<file path="src/rtl/cpu_pkg.sv">
// Shared types for the 16-bit CPU front end: widths, fetch FSM states and the
// prefetch queue entry layout.
package cpu_pkg;

  localparam int INST_W = 16;
  localparam int PC_W   = 16;

  typedef enum logic [1:0] {
    IDLE,
    FETCH,
    DRAIN
  } fetch_state_t;

  typedef struct packed {
    logic [INST_W-1:0] instruction;
    logic [PC_W-1:0]   pc;
  } fetch_entry_t;

endpackage

</file>
<file path="src/rtl/fetch_queue.sv">
// Prefetch queue: synchronous FIFO of {instruction, pc} entries with a
// single-cycle flush. Head outputs read as zero while empty.
module fetch_queue
  import cpu_pkg::*;
#(
  parameter  int DEPTH = 4,
  localparam int CNT_W = $clog2(DEPTH + 1),
  localparam int PTR_W = $clog2(DEPTH)
) (
  input  logic              clk,
  input  logic              rst_n,
  input  logic              flush_i,
  input  logic              push_i,
  input  logic [INST_W-1:0] push_inst_i,
  input  logic [PC_W-1:0]   push_pc_i,
  input  logic              pop_i,
  output logic              valid_o,
  output logic [INST_W-1:0] head_inst_o,
  output logic [PC_W-1:0]   head_pc_o,
  output logic [CNT_W-1:0]  count_o
);

  fetch_entry_t     mem_q [DEPTH];
  logic [PTR_W-1:0] wr_ptr_q;
  logic [PTR_W-1:0] rd_ptr_q;
  logic [CNT_W-1:0] count_q;

  // NOTE: storage needs no reset; count_q gates every read, so stale entries are never seen.
  always_ff @(posedge clk) begin
    if (push_i) mem_q[wr_ptr_q] <= '{instruction: push_inst_i, pc: push_pc_i};
  end

  // NOTE: sequential state uses non-blocking assignments so every register samples pre-edge values.
  always_ff @(posedge clk or negedge rst_n) begin
    if (!rst_n) begin
      wr_ptr_q <= '0;
      rd_ptr_q <= '0;
      count_q  <= '0;
    end else if (flush_i) begin
      wr_ptr_q <= '0;
      rd_ptr_q <= '0;
      count_q  <= '0;
    end else begin
      if (push_i) wr_ptr_q <= wr_ptr_q + 1'b1;
      if (pop_i)  rd_ptr_q <= rd_ptr_q + 1'b1;
      case ({push_i, pop_i})
        2'b10:   count_q <= count_q + 1'b1;
        2'b01:   count_q <= count_q - 1'b1;
        default: ;
      endcase
    end
  end

  assign valid_o     = (count_q != '0);
  assign head_inst_o = valid_o ? mem_q[rd_ptr_q].instruction : '0;
  assign head_pc_o   = valid_o ? mem_q[rd_ptr_q].pc : '0;
  assign count_o     = count_q;

endmodule

</file>
<file path="src/rtl/fetch_unit.sv">
// Instruction fetch stage: owns the fetch PC, runs one outstanding req/ack read
// at a time into instruction memory and buffers results in a prefetch queue.
module fetch_unit
  import cpu_pkg::*;
#(
  parameter  int              ADDR_W   = 10,
  parameter  int              DEPTH    = 4,
  parameter  logic [PC_W-1:0] RESET_PC = 16'h0000,
  localparam int              CNT_W    = $clog2(DEPTH + 1)
) (
  input  logic              clk,
  input  logic              reset,
  output logic              imem_req,
  output logic [ADDR_W-1:0] imem_addr,
  input  logic              imem_ack,
  input  logic [INST_W-1:0] imem_rdata,
  input  logic              redirect,
  input  logic [PC_W-1:0]   redirect_pc,
  output logic              inst_valid,
  input  logic              inst_ready,
  output logic [INST_W-1:0] instruction,
  output logic [PC_W-1:0]   inst_pc,
  output logic [CNT_W-1:0]  fifo_count
);

  localparam logic [CNT_W-1:0] FULL_CNT = CNT_W'(DEPTH);

  fetch_state_t      state_q, state_d;
  logic [PC_W-1:0]   fetch_pc_q, fetch_pc_d;
  logic [ADDR_W-1:0] addr_q, addr_d;
  logic              req_q, req_d;
  logic              acked;
  logic              do_push;
  logic              do_pop;
  logic [CNT_W-1:0]  count_after;

  assign acked       = req_q && imem_ack;
  assign do_pop      = inst_valid && inst_ready;
  assign do_push     = (state_q == FETCH) && acked && !redirect;
  assign count_after = fifo_count + CNT_W'(do_push) - CNT_W'(do_pop);

  // NOTE: every signal driven here gets a default first, so no latch can be inferred.
  always_comb begin
    state_d    = state_q;
    fetch_pc_d = fetch_pc_q;
    if (redirect) begin
      fetch_pc_d = redirect_pc;
      // A request still in flight must be allowed to complete before refetching.
      state_d    = (state_q == IDLE || acked) ? FETCH : DRAIN;
    end else begin
      case (state_q)
        IDLE:  if (fifo_count < FULL_CNT) state_d = FETCH;
        FETCH: if (acked) begin
                 fetch_pc_d = fetch_pc_q + 1'b1;
                 state_d    = (count_after < FULL_CNT) ? FETCH : IDLE;
               end
        DRAIN: if (acked) state_d = FETCH;
        default: state_d = IDLE;
      endcase
    end
    req_d  = (state_d != IDLE);
    // DRAIN keeps presenting the stale address until its ack retires it.
    addr_d = (state_d == DRAIN) ? addr_q : fetch_pc_d[ADDR_W-1:0];
  end

  always_ff @(posedge clk or negedge reset) begin
    if (!reset) begin
      state_q    <= IDLE;
      req_q      <= 1'b0;
      addr_q     <= RESET_PC[ADDR_W-1:0];
      fetch_pc_q <= RESET_PC;
    end else begin
      state_q    <= state_d;
      req_q      <= req_d;
      addr_q     <= addr_d;
      fetch_pc_q <= fetch_pc_d;
    end
  end

  assign imem_req  = req_q;
  assign imem_addr = addr_q;

  fetch_queue #(
    .DEPTH(DEPTH)
  ) u_queue (
    .clk        (clk),
    .rst_n      (reset),
    .flush_i    (redirect),
    .push_i     (do_push),
    .push_inst_i(imem_rdata),
    .push_pc_i  (fetch_pc_q),
    .pop_i      (do_pop),
    .valid_o    (inst_valid),
    .head_inst_o(instruction),
    .head_pc_o  (inst_pc),
    .count_o    (fifo_count)
  );

endmodule

</file>
<file path="config.mk">
export PLATFORM = asap7
export DESIGN_NAME = fetch_unit
export DESIGN_NICKNAME = d
export VERILOG_FILES = /design/src/rtl/cpu_pkg.sv /design/src/rtl/fetch_queue.sv /design/src/rtl/fetch_unit.sv
export SDC_FILE = /design/constraint.sdc
export NUM_CORES = 1
export LEC_CHECK = 0
export BUFFER_PORTS_ARGS = -buffer_cell BUFx2_ASAP7_75t_R
export CAP_MARGIN = 20
export CORE_MARGIN = 0.75
export CORE_UTILIZATION = 60
export CORNER = BC
export CTS_BUF_LIST = BUFx2_ASAP7_75t_R BUFx4_ASAP7_75t_R BUFx8_ASAP7_75t_R
export CTS_CLUSTER_DIAMETER = 50
export DETAILED_ROUTE_END_ITERATION = 6
export PLACE_DENSITY = 0.89
export SYNTH_ARGS = -nofsm -noshare
export SYNTH_HDL_FRONTEND = slang
export SYNTH_SLANG_ARGS = --single-unit
</file>
<file path="constraint.sdc">
# times in ps, capacitances in fF
create_clock -name clk -period 290 [get_ports clk]
set_input_delay 14.5 -clock clk [delete_from_list [all_inputs] [get_ports clk]]
set_output_delay 14.5 -clock clk [all_outputs]
set_load 1 [all_outputs]
</file>
# --- Yosys cells after proc, flatten, opt, wreduce, memory -nomap -nowiden ---
# Memories as Yosys holds them, arrays and structs flattened.
# Index checks and enable logic that the tools add are counted.
word_totals:
  ram_bits: 128
  word_cells: 58
  register_bits: 36
  n_memories: 1
memory_table:
  columns: ["memory", "depth", "word_bits", "rd", "rd_clocked_by_memory_dff", "write_ports", "line_no", "rtl"]
  rows:
  - ["u_queue.mem_q", 4, 32, 1, 0, 1, "fetch_queue.sv:23", "fetch_entry_t mem_q [DEPTH];"]
classes:
  n_lt_le_gt_ge: 2
  add_sub_neg: 7
  n_eq_ne: 5
  n_mux: 20
  n_reduce_logical: 15
op_table:
  columns: ["operator", "count"]
  rows:
  - ["$mux 16", 5]
  - ["$mux 2", 9]
  - ["$add 16x1->16 const B", 1]
  - ["$reduce_bool 2->1", 5]
  - ["$eq 2x2->1 const B", 3]
  - ["$lt 3x3->1 const B", 2]
  - ["$pmux 2 s3", 1]
  - ["$pmux 3 s2", 1]
  - ["$reduce_bool 3->1", 2]
  - ["$add 2x1->2 const B", 2]
  - ["$eq 2x1->1 const B", 2]
  - ["$logic_and 1x1->1", 4]
  - ["$add 3x1->3", 1]
  - ["$add 3x1->3 const B", 1]
  - ["$mux 1", 3]
  - ["$mux 3", 1]
  - ["$sub 3x1->3", 1]
  - ["$sub 3x1->3 const B", 1]
  - ["$logic_not 2->1", 1]
  - ["$reduce_and 2->1", 1]
  - ["$logic_not 1->1", 1]
  - ["$logic_or 1x1->1", 1]

# --- Logic depth before layout (Yosys ltp) ---
# Gate-level depths: netlist of the first run.
depth:
  word_depth: 11
  depth_mapped: 7
  mapped_depth_nobuf: 6

# --- By module ---
# From an unflattened synthesis of the first run, not the netlist that was laid out.
hier_totals:
  hier_cells: 892
  area_unflattened_um2: 118.623
by_module_without_submodules:
  columns: ["mod", "area_per_inst_um2", "cells_each", "n_inst"]
  rows:
  - ["fetch_queue", 93.589, 707, 1]
  - ["fetch_unit", 25.034, 185, 1]

# --- Worst setup path after synthesis of the first run ---
# Ideal clock, no wire load.
synth_timing:
  kind: "reg2reg"
  from: "reg fetch_pc_q[5]"
  to: "reg fetch_pc_q[15]"
  setup_time_ps: 14.7
  synth_period_minus_slack_ps: 218.1
  path_slack_ps: 71.9
  path_buffers: 1
  path_stages_with_launch: 7
  arrival_ps: 203.3
  path_cell_list: "DFFASRHQNx1 BUFx6f OR4x1 OR4x1 OR5x1 XOR2x2 AO21x1"
synth_between:
  elab_chain_len: 4
synth_rtl:
  columns: ["element", "line_no", "rtl"]
  rows:
  - ["from (decl)", "fetch_unit.sv:29", "logic [PC_W-1:0] fetch_pc_q, fetch_pc_d;"]
  - ["from (signal assigned)", "fetch_unit.sv:76", "fetch_pc_q <= fetch_pc_d;"]
  - ["$add 16x1->16", "fetch_unit.sv:54", "fetch_pc_d = fetch_pc_q + 1'b1;"]
  - ["$mux 16", "fetch_unit.sv:53", "FETCH: if (acked) begin"]
  - ["$mux 16", "fetch_unit.sv:51", "case (state_q)"]
  - ["$mux 16", "fetch_unit.sv:46", "if (redirect) begin"]
# Every way passes these cells. The select of a mux whose other input is x is not followed.
# A chain may end at the register's enable or synchronous reset.

# --- Final worst setup path of the first run ---
layout_timing:
  from: "reg u_queue.rd_ptr_q[1]"
  to: "out inst_pc[10]"
layout_between:
  elab_chain_len: 2
layout_rtl:
  columns: ["element", "line_no", "rtl"]
  rows:
  - ["from (decl)", "fetch_queue.sv:25", "logic [PTR_W-1:0] rd_ptr_q;"]
  - ["from (signal assigned)", "fetch_queue.sv:45", "if (pop_i) rd_ptr_q <= rd_ptr_q + 1'b1;"]
  - ["$mem_v2 4x32", null, null]
  - ["$mux 16", "fetch_queue.sv:56", "assign head_pc_o = valid_o ? mem_q[rd_ptr_q].pc : '0;"]
  - ["to (decl)", "fetch_unit.sv:22", "output logic [PC_W-1:0] inst_pc,"]
# Every way passes these cells.

==> metrics.txt, run 1 <==
Slew @ Worst Pin=128 ps; drt first pass iters=4; RSZ-0062 raised after global routing=false; Setup WS pre-CTS=55.1 ps; CTS Buf Count=17; total power=3.24 mW; Fin Setup TNS=0 ps; Critical Path End Type=output port; die area=236 sq um; max cap viols=0; crit share post-route=91.4%; worst relative slew slack=60.1%; Post-DP Area=123 sq um; power density cells=23800 nW/um^2; Starting Density=60.7%; # hold bufs at CTS=114; clock root buffer=BUFx4; dpl hpwl=1.34 mm; crit-path cells=BUFx6f, NAND2x1, OA211x2, OA21x2, BUFx2; fmax=3770 MHz; Clk pin slew, worst setup/hold paths=15 ps; die height=15.4 um; WL final=2.24 mm; Routed M3 length=1.13 mm; Placed Cells=1049; Hold Path Origin=redirect_pc[9]; cts repair resizes=0; CTS sink cnt=164; area grow syn2layout=18.0%; crit path time final=265 ps; post-route insts no fill=1199; Seq/Total Area, Yosys=44.1%; post-synth cell types=33; routed length on M4=266 um; Longest Clk Path Bufs=2; drt drc=0; Slew Viols, Final=0; GRT overflow=0; Max stage delay on crit path=76 ps; VDD IR max=7.46 mV; cell row count=51; Synth Cell Area=115 sq um; vias=8401; outcome=finished clean; CP Class=reg -> out; GPL Wtd Cong=0.546; final worst setup slack=24.9 ps; htree depth=4; Mapped Cells=876; ANT nets after route=0; I/O Buffers=83; Worst Path Max Fanout=39; Mean Syn Cell Area=0.132 sq um; Fin Hold WS=2.70 ps; Worst Hold Class=in -> reg; post-route M2 wirelength=805 um; fin util=71.6%; Clock Latency Late Sink=60 ps; vias in the first global route=7600; largest net degree at the start of global routing=49; Pleak=85.3 nW; share of post-route cells with drive strength above 1=45.4%; crit start category=flop; Worst Setup SP=u_queue.rd_ptr_q[1]$_DFFE_PN0P_; IO Pins=84; # Post-CTS Setup Buffers=0; Ant. Diodes=0; DR iter-0 viols=223; Worst EP required=276 ps; CTS tree=done; Final setup viols=0; global-route wire length before repair=3.63 mm; routed length per instance=1.87 um; post-route cell area=136 sq um; Fin Clk Skew=4.72 ps; Worst EP arrival=251 ps; Final Hold Fails=0; Final #Nets=1121; GRT Total Usage=12.0%; critical path's slowest cell=DFFASRHQNx1; core area=190 sq um; worst r2r src=state_q[1]$_DFF_PN0_; DIE WIDTH=15.4 um; Yosys Warn Count=1; via density per instance=7.01; Yosys reg bits=164
-- synth_stat cells --
library cell / count / area share (%)
DFFHQNx1: 128 / 32
NAND2x1: 112 / 8.5
INVx1: 86 / 3.3
AND2x2: 83 / 6.3
AO21x1: 80 / 6.1
OA21x2: 72 / 6.4
OA211x2: 65 / 6.6
BUFx2: 57 / 3.6
DFFASRHQNx1: 36 / 12
NOR2x1: 34 / 2.6
AOI21x1: 32 / 3.2
OR3x1: 16 / 1.2
AND3x1: 10 / 0.76
OR4x1: 10 / 0.88
XOR2x2: 8 / 1.1
OAI21x1: 6 / 0.61
XNOR2x2: 6 / 0.83
BUFx3: 5 / 0.38
BUFx6f: 4 / 0.50
OR5x1: 4 / 0.40
OR2x2: 3 / 0.23
AND4x1: 2 / 0.18
AO221x1: 2 / 0.25
AO31x2: 2 / 0.40
AOI22x1: 2 / 0.25
BUFx4f: 2 / 0.20
NAND3x1: 2 / 0.28
OA22x2: 2 / 0.25
AND5x2: 1 / 0.25
AO21x2: 1 / 0.088
NOR3x1: 1 / 0.14
OA31x2: 1 / 0.19
TIEHIx1: 1 / 0.038
-- cell usage in the layout (no fill, tap or decap), drive strengths merged, types with 34 or more instances in the layout --
master,netlist,final
OA211,65,65
NAND2,112,112
AO21,81,81
AND2,83,83
DFFHQN,128,128
OA21,72,72
DFFASRHQN,36,36
INV,86,99
NOR2,34,34
TIEHI,1,36
BUF,68,239
-- worst max-delay path, delay by kind of cell (launching register included) --
kind / cells / cell delay [ps]
buffers and inverters: 2 / 47
and+or+nand+nor: 1 / 9
AOI/OAI and AO/OA: 2 / 45
DFF: 1 / 76
-- layout make-up --
class | count | area (sq um)
multi-input combinational | 557 | 55.3
fill | 826 | 54.1
sequential | 164 | 51.0
timing repair buffer | 222 | 16.8
inverter | 86 | 3.76
tap | 102 | 2.97
clock buffer | 17 | 2.90
clock inverter | 15 | 1.95
tie | 36 | 1.57
-- report_power, final --
part	leakage (nW)	total (mW)	internal (mW)	switching, mW
combinational	57.5	1.10	0.660	0.442
sequential	24.1	1.47	1.28	0.196
clock	3.74	0.665	0.299	0.366
total	85.3	3.24	2.23	1.00
-- logic make-up after synthesis --
| group | after synthesis | synth area share [%] |
|---|---|---|
| AOI/OAI and AO/OA | 265 | 24.3 |
| xor gates and xnor gates | 14 | 1.94 |
| buffers and inverters | 154 | 7.94 |
| DFF | 164 | 44.1 |
| other | 1 | 0.0379 |
| and+or+nand+nor | 278 | 21.7 |
-- per-layer routing --
metal / vias up / GRT usage, % / share of wire (%)
M7: - / 0 / 0
M6: 0 / 0 / 0
M5: 0 / 2.49 / 1.7
M4: 66 / 2.94 / 12
M3: 615 / 24.8 / 50
M2: 4447 / 28.1 / 36
M1: 3273 / - / -
-- worst paths after layout --
check                                            endpoint  cells past startpoint  slack [ps]
setup reg to reg                 imem_addr[8]$_DFFE_PN0N_                      5          47
setup / recovery                              inst_pc[10]                      5          25
hold / removal                    fetch_pc_q[9]$_DFF_PN0_                      6           3
min in group asynchronous  u_queue.count_o[0]$_DFFE_PN0P_                      4           6
hold reg to reg             u_queue.mem_q[0][2]$_DFFE_PP_                      1          37
max in group asynchronous      fetch_pc_q[10]$_DFFE_PN0P_                      4         249
-- sequential cells by signal, indices dropped and copies added, names as in the netlist --
register	flops
imem_req	1
imem_addr	10
u_queue.mem_q	128
u_queue.rd_ptr_q	2
fetch_pc_q	16
u_queue.wr_ptr_q	2
u_queue.count_o	3
state_q	2
Note: power is estimated with default switching activity, not from simulation.
==> run 2: changes to the inputs <==
--- a/config.mk
+++ b/config.mk
@@ -7,13 +7,14 @@
 export LEC_CHECK = 0
 export BUFFER_PORTS_ARGS = -buffer_cell BUFx2_ASAP7_75t_R
 export CAP_MARGIN = 20
-export CORE_MARGIN = 0.75
+export CORE_MARGIN = 0.5
 export CORE_UTILIZATION = 60
 export CORNER = BC
 export CTS_BUF_LIST = BUFx2_ASAP7_75t_R BUFx4_ASAP7_75t_R BUFx8_ASAP7_75t_R
 export CTS_CLUSTER_DIAMETER = 50
 export DETAILED_ROUTE_END_ITERATION = 6
-export PLACE_DENSITY = 0.89
+export PLACE_DENSITY_LB_ADDON = 0.25
+export RECOVER_POWER = 25
 export SYNTH_ARGS = -nofsm -noshare
 export SYNTH_HDL_FRONTEND = slang
 export SYNTH_SLANG_ARGS = --single-unit
==> metrics.txt, run 2 (synthesis gave the netlist of run 1 again) <==
outcome=finished clean; Worst EP required=276 ps; vias in the first global route=7378; DR iter-0 viols=198; vias=8048; Hold Path Origin=redirect_pc[10]; largest net degree at the start of global routing=49; Max stage delay on crit path=83 ps; ANT nets after route=0; share of post-route cells with drive strength above 1=45.3%; Reg2Reg Setup Slack=46 ps; # Post-CTS Setup Buffers=0; power density cells=23500 nW/um^2; Final Hold Fails=0; crit share post-route=94.0%; post-route M2 wirelength=807 um; GPL Wtd Cong=0.533; Clock Latency Late Sink=58 ps; dpl hpwl=1.31 mm; CP endpoint=instruction[2]; post-route insts no fill=1199; via density per instance=6.71; Worst EP arrival=258 ps; Longest Clk Path Bufs=2; Clk pin slew, worst setup/hold paths=15 ps; Final setup viols=0; crit path time final=273 ps; IO Pins=84; leading cell types in the layout, fill and taps excluded=BUFx2 (198), DFFHQNx1 (128), NAND2x1 (112), INVx1 (86), AND2x2 (83); Slew @ Worst Pin=123 ps; I/O Buffers=83; Worst Setup SP=u_queue.rd_ptr_q[1]$_DFFE_PN0P_; fmax=3670 MHz; Ant. Diodes=0; Worst Hold Class=in -> reg; htree depth=4; Routed M3 length=984 um; final worst setup slack=17.3 ps; RSZ-0062 raised after global routing=false; Fin Setup TNS=0 ps; FF-to-FF End=u_queue.mem_q[3][26]$_DFFE_PP_; Final #Nets=1121; max FFs per register=128; GRT Total Usage=11.5%; max cap viols=0; worst relative slew slack=61.5%; # hold bufs at CTS=112; core area=190 sq um; VDD IR max=6.50 mV; routed length per instance=1.69 um; Worst Path Max Fanout=22; CTS sink cnt=164; drt first pass iters=4; crit start category=flop; Starting Density=60.7%; WL final=2.03 mm; Slew Viols, Final=0; Pleak=85.2 nW; clock root buffer=BUFx4; cell row count=51; drt drc=0; cts repair resizes=0; commonest non-fill, non-tap cell in the layout=BUFx2; Biggest register=u_queue.mem_q; post-route cell area=136 sq um; CTS Buf Count=17; Critical Path End Type=output port; Setup WS pre-CTS=51.0 ps; routed length on M4=191 um; CTS tree=done; area grow syn2layout=17.4%; fin util=71.2%; crit-path cells=BUFx3, NAND2x1, OA211x2, OA21x2, BUFx2; worst-case reg-to-reg path depth=6; worst r2r src=state_q[0]$_DFF_PN0_; CP Class=reg -> out; DIE WIDTH=14.9 um; GRT overflow=0; die height=14.9 um; Post-DP Area=123 sq um; Fin Clk Skew=4.23 ps; global-route wire length before repair=3.38 mm; Fillers=997; die area=221 sq um; Placed Cells=1053; critical path's slowest cell=DFFASRHQNx1
[run 2: per-layer routing]
metal	part of all wire [%]	track usage, %
M6	0	0
M7	0	0
M5	2.0	2.99
M3	49	22.7
M4	9.4	2.58
M2	40	27.9
[run 2: report_power, final]
group          switching [mW]  internal, mW  total, mW
Clock                   0.330         0.303      0.633
Combinational           0.425         0.660       1.09
Sequential              0.192          1.28       1.47
Total                   0.948          2.24       3.19
[run 2: worst min path at each step]
stage	depth (start not counted)	to	slack (ps)
finish	5	fetch_pc_q[10]$_DFFE_PN0P_	3
global route	5	fetch_pc_q[8]$_DFF_PN0_	0.3
CTS	5	u_queue.count_o[2]$_DFFE_PN0P_	0.1
detailed placement	2	fetch_pc_q[11]$_DFFE_PN0P_	29
global placement	2	fetch_pc_q[11]$_DFFE_PN0P_	30
floorplan	0	fetch_pc_q[0]$_DFF_PN0_	-2
[run 2: layout make-up]
cell class	count	area, sq um	share of cell area (%)
tie	36	1.57	1.16
tap	102	2.97	2.19
clock buffer	19	3.15	2.32
timing repair buffer	222	16.9	12.5
multi-input combinational	557	55.1	40.7
sequential	164	51.0	37.6
clock inverter	13	1.08	0.796
inverter	86	3.76	2.78
[run 2: through the flow]
stage	total power, mW	hold slack, ps
2_1_floorplan	2.34	-2.40
3_3_place_gp	2.50	29.6
3_5_place_dp	2.51	29.2
4_1_cts	3.20	0.0981
5_1_grt	3.29	0.289
6_report	3.19	3.24
[run 2: critical path, delay by kind of cell (launching register included)]
kind,cells,cell delay [ps]
DFF,1,83
buffers and inverters,2,56
AOI/OAI and AO/OA,2,44
and+or+nand+nor,1,9
==> run 3: changes to the inputs <==
--- a/config.mk
+++ b/config.mk
@@ -5,10 +5,11 @@
 export SDC_FILE = /design/constraint.sdc
 export NUM_CORES = 1
 export LEC_CHECK = 0
+export ABC_AREA = 1
 export BUFFER_PORTS_ARGS = -buffer_cell BUFx2_ASAP7_75t_R
 export CAP_MARGIN = 20
 export CORE_MARGIN = 0.5
-export CORE_UTILIZATION = 60
+export CORE_UTILIZATION = 61
 export CORNER = BC
 export CTS_BUF_LIST = BUFx2_ASAP7_75t_R BUFx4_ASAP7_75t_R BUFx8_ASAP7_75t_R
 export CTS_CLUSTER_DIAMETER = 50
==> metrics.txt, run 3 <==
largest net degree at the start of global routing=67; cts repair resizes=0; Worst Path Max Fanout=46; Hold Path Origin=redirect_pc[8]; global-route wire length before repair=3.53 mm; GRT Total Usage=12.6%; sequential share of power=40.9%; Psw=1.31 mW; critical path buffer and inverter count=3; IO Pins=84; Fin Setup TNS=0 ps; drt drc=0; post-route cell area=133 sq um; Yosys Warn Count=1; Yosys top cell by area=DFFHQNx1; DIE WIDTH=14.7 um; Comb pwr share=42.9%; async set-reset flop share out of synthesis=22.0%; crit-path cells=INVx2, BUFx6f, AO21x1, AO21x1, AOI21x1, BUFx2; top-count cell post-synth=AO21x1; via density per instance=6.94; I/O Buffers=83; dpl hpwl=1.32 mm; Max stage delay on crit path=46 ps; vias in the first global route=7963; CP Class=reg -> out; routed length per instance=1.84 um; cell row count=50; Top FF cell, synth=DFFHQNx1; core area=184 sq um; commonest non-fill, non-tap cell in the layout=AO21x1; post-synth cell types=37; Longest Clk Path Bufs=2; CTS tree=done; Pleak=75.4 nW; Final setup viols=0; share of post-route cells with drive strength above 1=34.1%; Fin Clk Skew=4.56 ps; sw frac=33.9%; Critical Path End Type=output port; Fillers=906; Worst Setup SP=u_queue.rd_ptr_q[0]$_DFFE_PN0P_; outcome=finished clean; Yosys reg bits=164; internal power component=2.55 mW; ranking of synthesized cells by instance count=AO21x1 (209), DFFHQNx1 (128), NOR2x1 (94); vias=8088; VDD IR max=8.12 mV; Worst EP arrival=256 ps; RSZ-0062 raised after global routing=false; Synth Cell Area=114 sq um; critical path's slowest cell=DFFASRHQNx1; Final Hold Fails=0; GPL Wtd Cong=0.554; Worst Hold Class=in -> reg; worst relative slew slack=58.9%; clock root buffer=BUFx4; drt first pass iters=4; die height=14.7 um; Clk pwr share=16.1%; post-route M2 wirelength=772 um; Final #Nets=1090; CTS sink cnt=164; Clk pin slew, worst setup/hold paths=15 ps; delay-heaviest family, CP=buffers and inverters; Mean Syn Cell Area=0.136 sq um; power density cells=29100 nW/um^2; Slew @ Worst Pin=131 ps; Ant. Diodes=0; WL final=2.14 mm; routed length on M4=201 um; leading cell types in the layout, fill and taps excluded=AO21x1 (209), BUFx2 (204), DFFHQNx1 (128), NOR2x1 (94), NAND2x1 (80); die area=216 sq um; ANT nets after route=0; crit share post-route=93.1%; Routed M3 length=1.12 mm; top cell type's share of synthesized area=32.6%; worst r2r src=state_q[0]$_DFF_PN0_; Top cell by count, worst path=AO21x1; htree depth=4; Slew Viols, Final=0; Clock Latency Late Sink=59 ps; crit start category=flop; area grow syn2layout=16.3%; CTS Buf Count=17; Starting Density=62.2%; crit path time final=270 ps; fmax=3700 MHz; Worst EP required=276 ps; Post-DP Area=120 sq um; Synth area leaders=DFFHQNx1 (33%), AO21x1 (16%), DFFASRHQNx1 (12%), NOR2x1 (7.2%), OA21x2 (6.5%); max FFs per register=128; GRT overflow=0; Biggest register=u_queue.mem_q; Mapped Cells=841; Seq/Total Area, Yosys=44.6%; max cap viols=0; DR iter-0 viols=148
==> run 3: path summary, 6_finish.rpt <==
path                                                   end  slack, ps  cells after the start
setup / recovery                                inst_pc[1]         20                      6
hold / removal                     fetch_pc_q[8]$_DFF_PN0_          3                      6
setup reg to reg            u_queue.mem_q[1][21]$_DFFE_PP_         35                      8
hold reg to reg             u_queue.mem_q[2][14]$_DFFE_PP_         45                      2
max in group asynchronous  u_queue.wr_ptr_q[0]$_DFFE_PN0P_        251                      4
min in group asynchronous         imem_addr[8]$_DFFE_PN0N_          9                      4
==> run 3: power by group through the flow <==
| stage | combinational, mW | sequential, mW | clock (mW) |
|---|---|---|---|
| 2_1_floorplan | 1.32 | 1.59 | 0 |
| 3_3_place_gp | 1.57 | 1.60 | 0 |
| 3_5_place_dp | 1.59 | 1.61 | 0 |
| 4_1_cts | 1.66 | 1.58 | 0.628 |
| 5_1_grt | 1.73 | 1.60 | 0.650 |
| 6_report | 1.66 | 1.58 | 0.624 |
==> run 3: layer usage <==
metal / track usage (%) / share of wire, % / up-vias
M2: 28.1 / 36 / 4321
M4: 2.61 / 9.4 / 69
M1: - / - / 3194
M7: 0 / 0 / -
M5: 3.06 / 2.2 / 0
M6: 0 / 0 / 0
M3: 27.2 / 52 / 504
==> run 3: worst register-to-register path, stage by stage (launching register included) <==
cell,delay (ps)
DFFASRHQNx1,52
INVx1,18
NAND2x1,13
NOR2x2,28
AND3x2,34
BUFx3,40
NOR2x1,33
AO21x1,19
BUFx2,14
==> run 3: cell type report <==
class                           instances  area [sq um]  share of cell area, %
Tie cell                               36          1.57                   1.18
Tap cell                              100          2.92                   2.19
Multi-Input combinational cell        567          54.7                   41.1
Clock inverter                         11         0.773                  0.581
Sequential cell                       164          51.0                   38.3
Clock buffer                           21          3.40                   2.56
Inverter                               50          2.33                   1.75
Timing Repair Buffer                  217          16.3                   12.3
==> run 3: kinds of logic after synthesis <==
family	share of synthesized area, %
other cells	0.0383
compound gates	28.9
flops	44.6
xor+xnor	0.574
buf+inv	7.46
simple gates	18.4
==> run 3: timing repair <==
item / 4_1_cts / 5_1_grt
endpoints found under the hold margin: 131 / 0
setup buffers: 0 / 0
hold buffers: 118 / 0
==> run 3: per-stage QoR <==
step / setup slack [ps] / hold slack (ps) / util (%) / std cells / total power, mW
after detailed placement: 58.6 / 29.2 / 65.5 / 1016 / 3.19
after CTS: 26.3 / 0.281 / 72.5 / 1166 / 3.87
after global placement: 64.2 / 29.3 / 65.5 / 1016 / 3.17
final: 20.0 / 3.46 / 72.4 / 1166 / 3.86
after floorplan: 92.1 / -2.40 / - / 876 / 2.90
after global routing: 16.2 / 0.215 / 72.4 / 1166 / 3.98
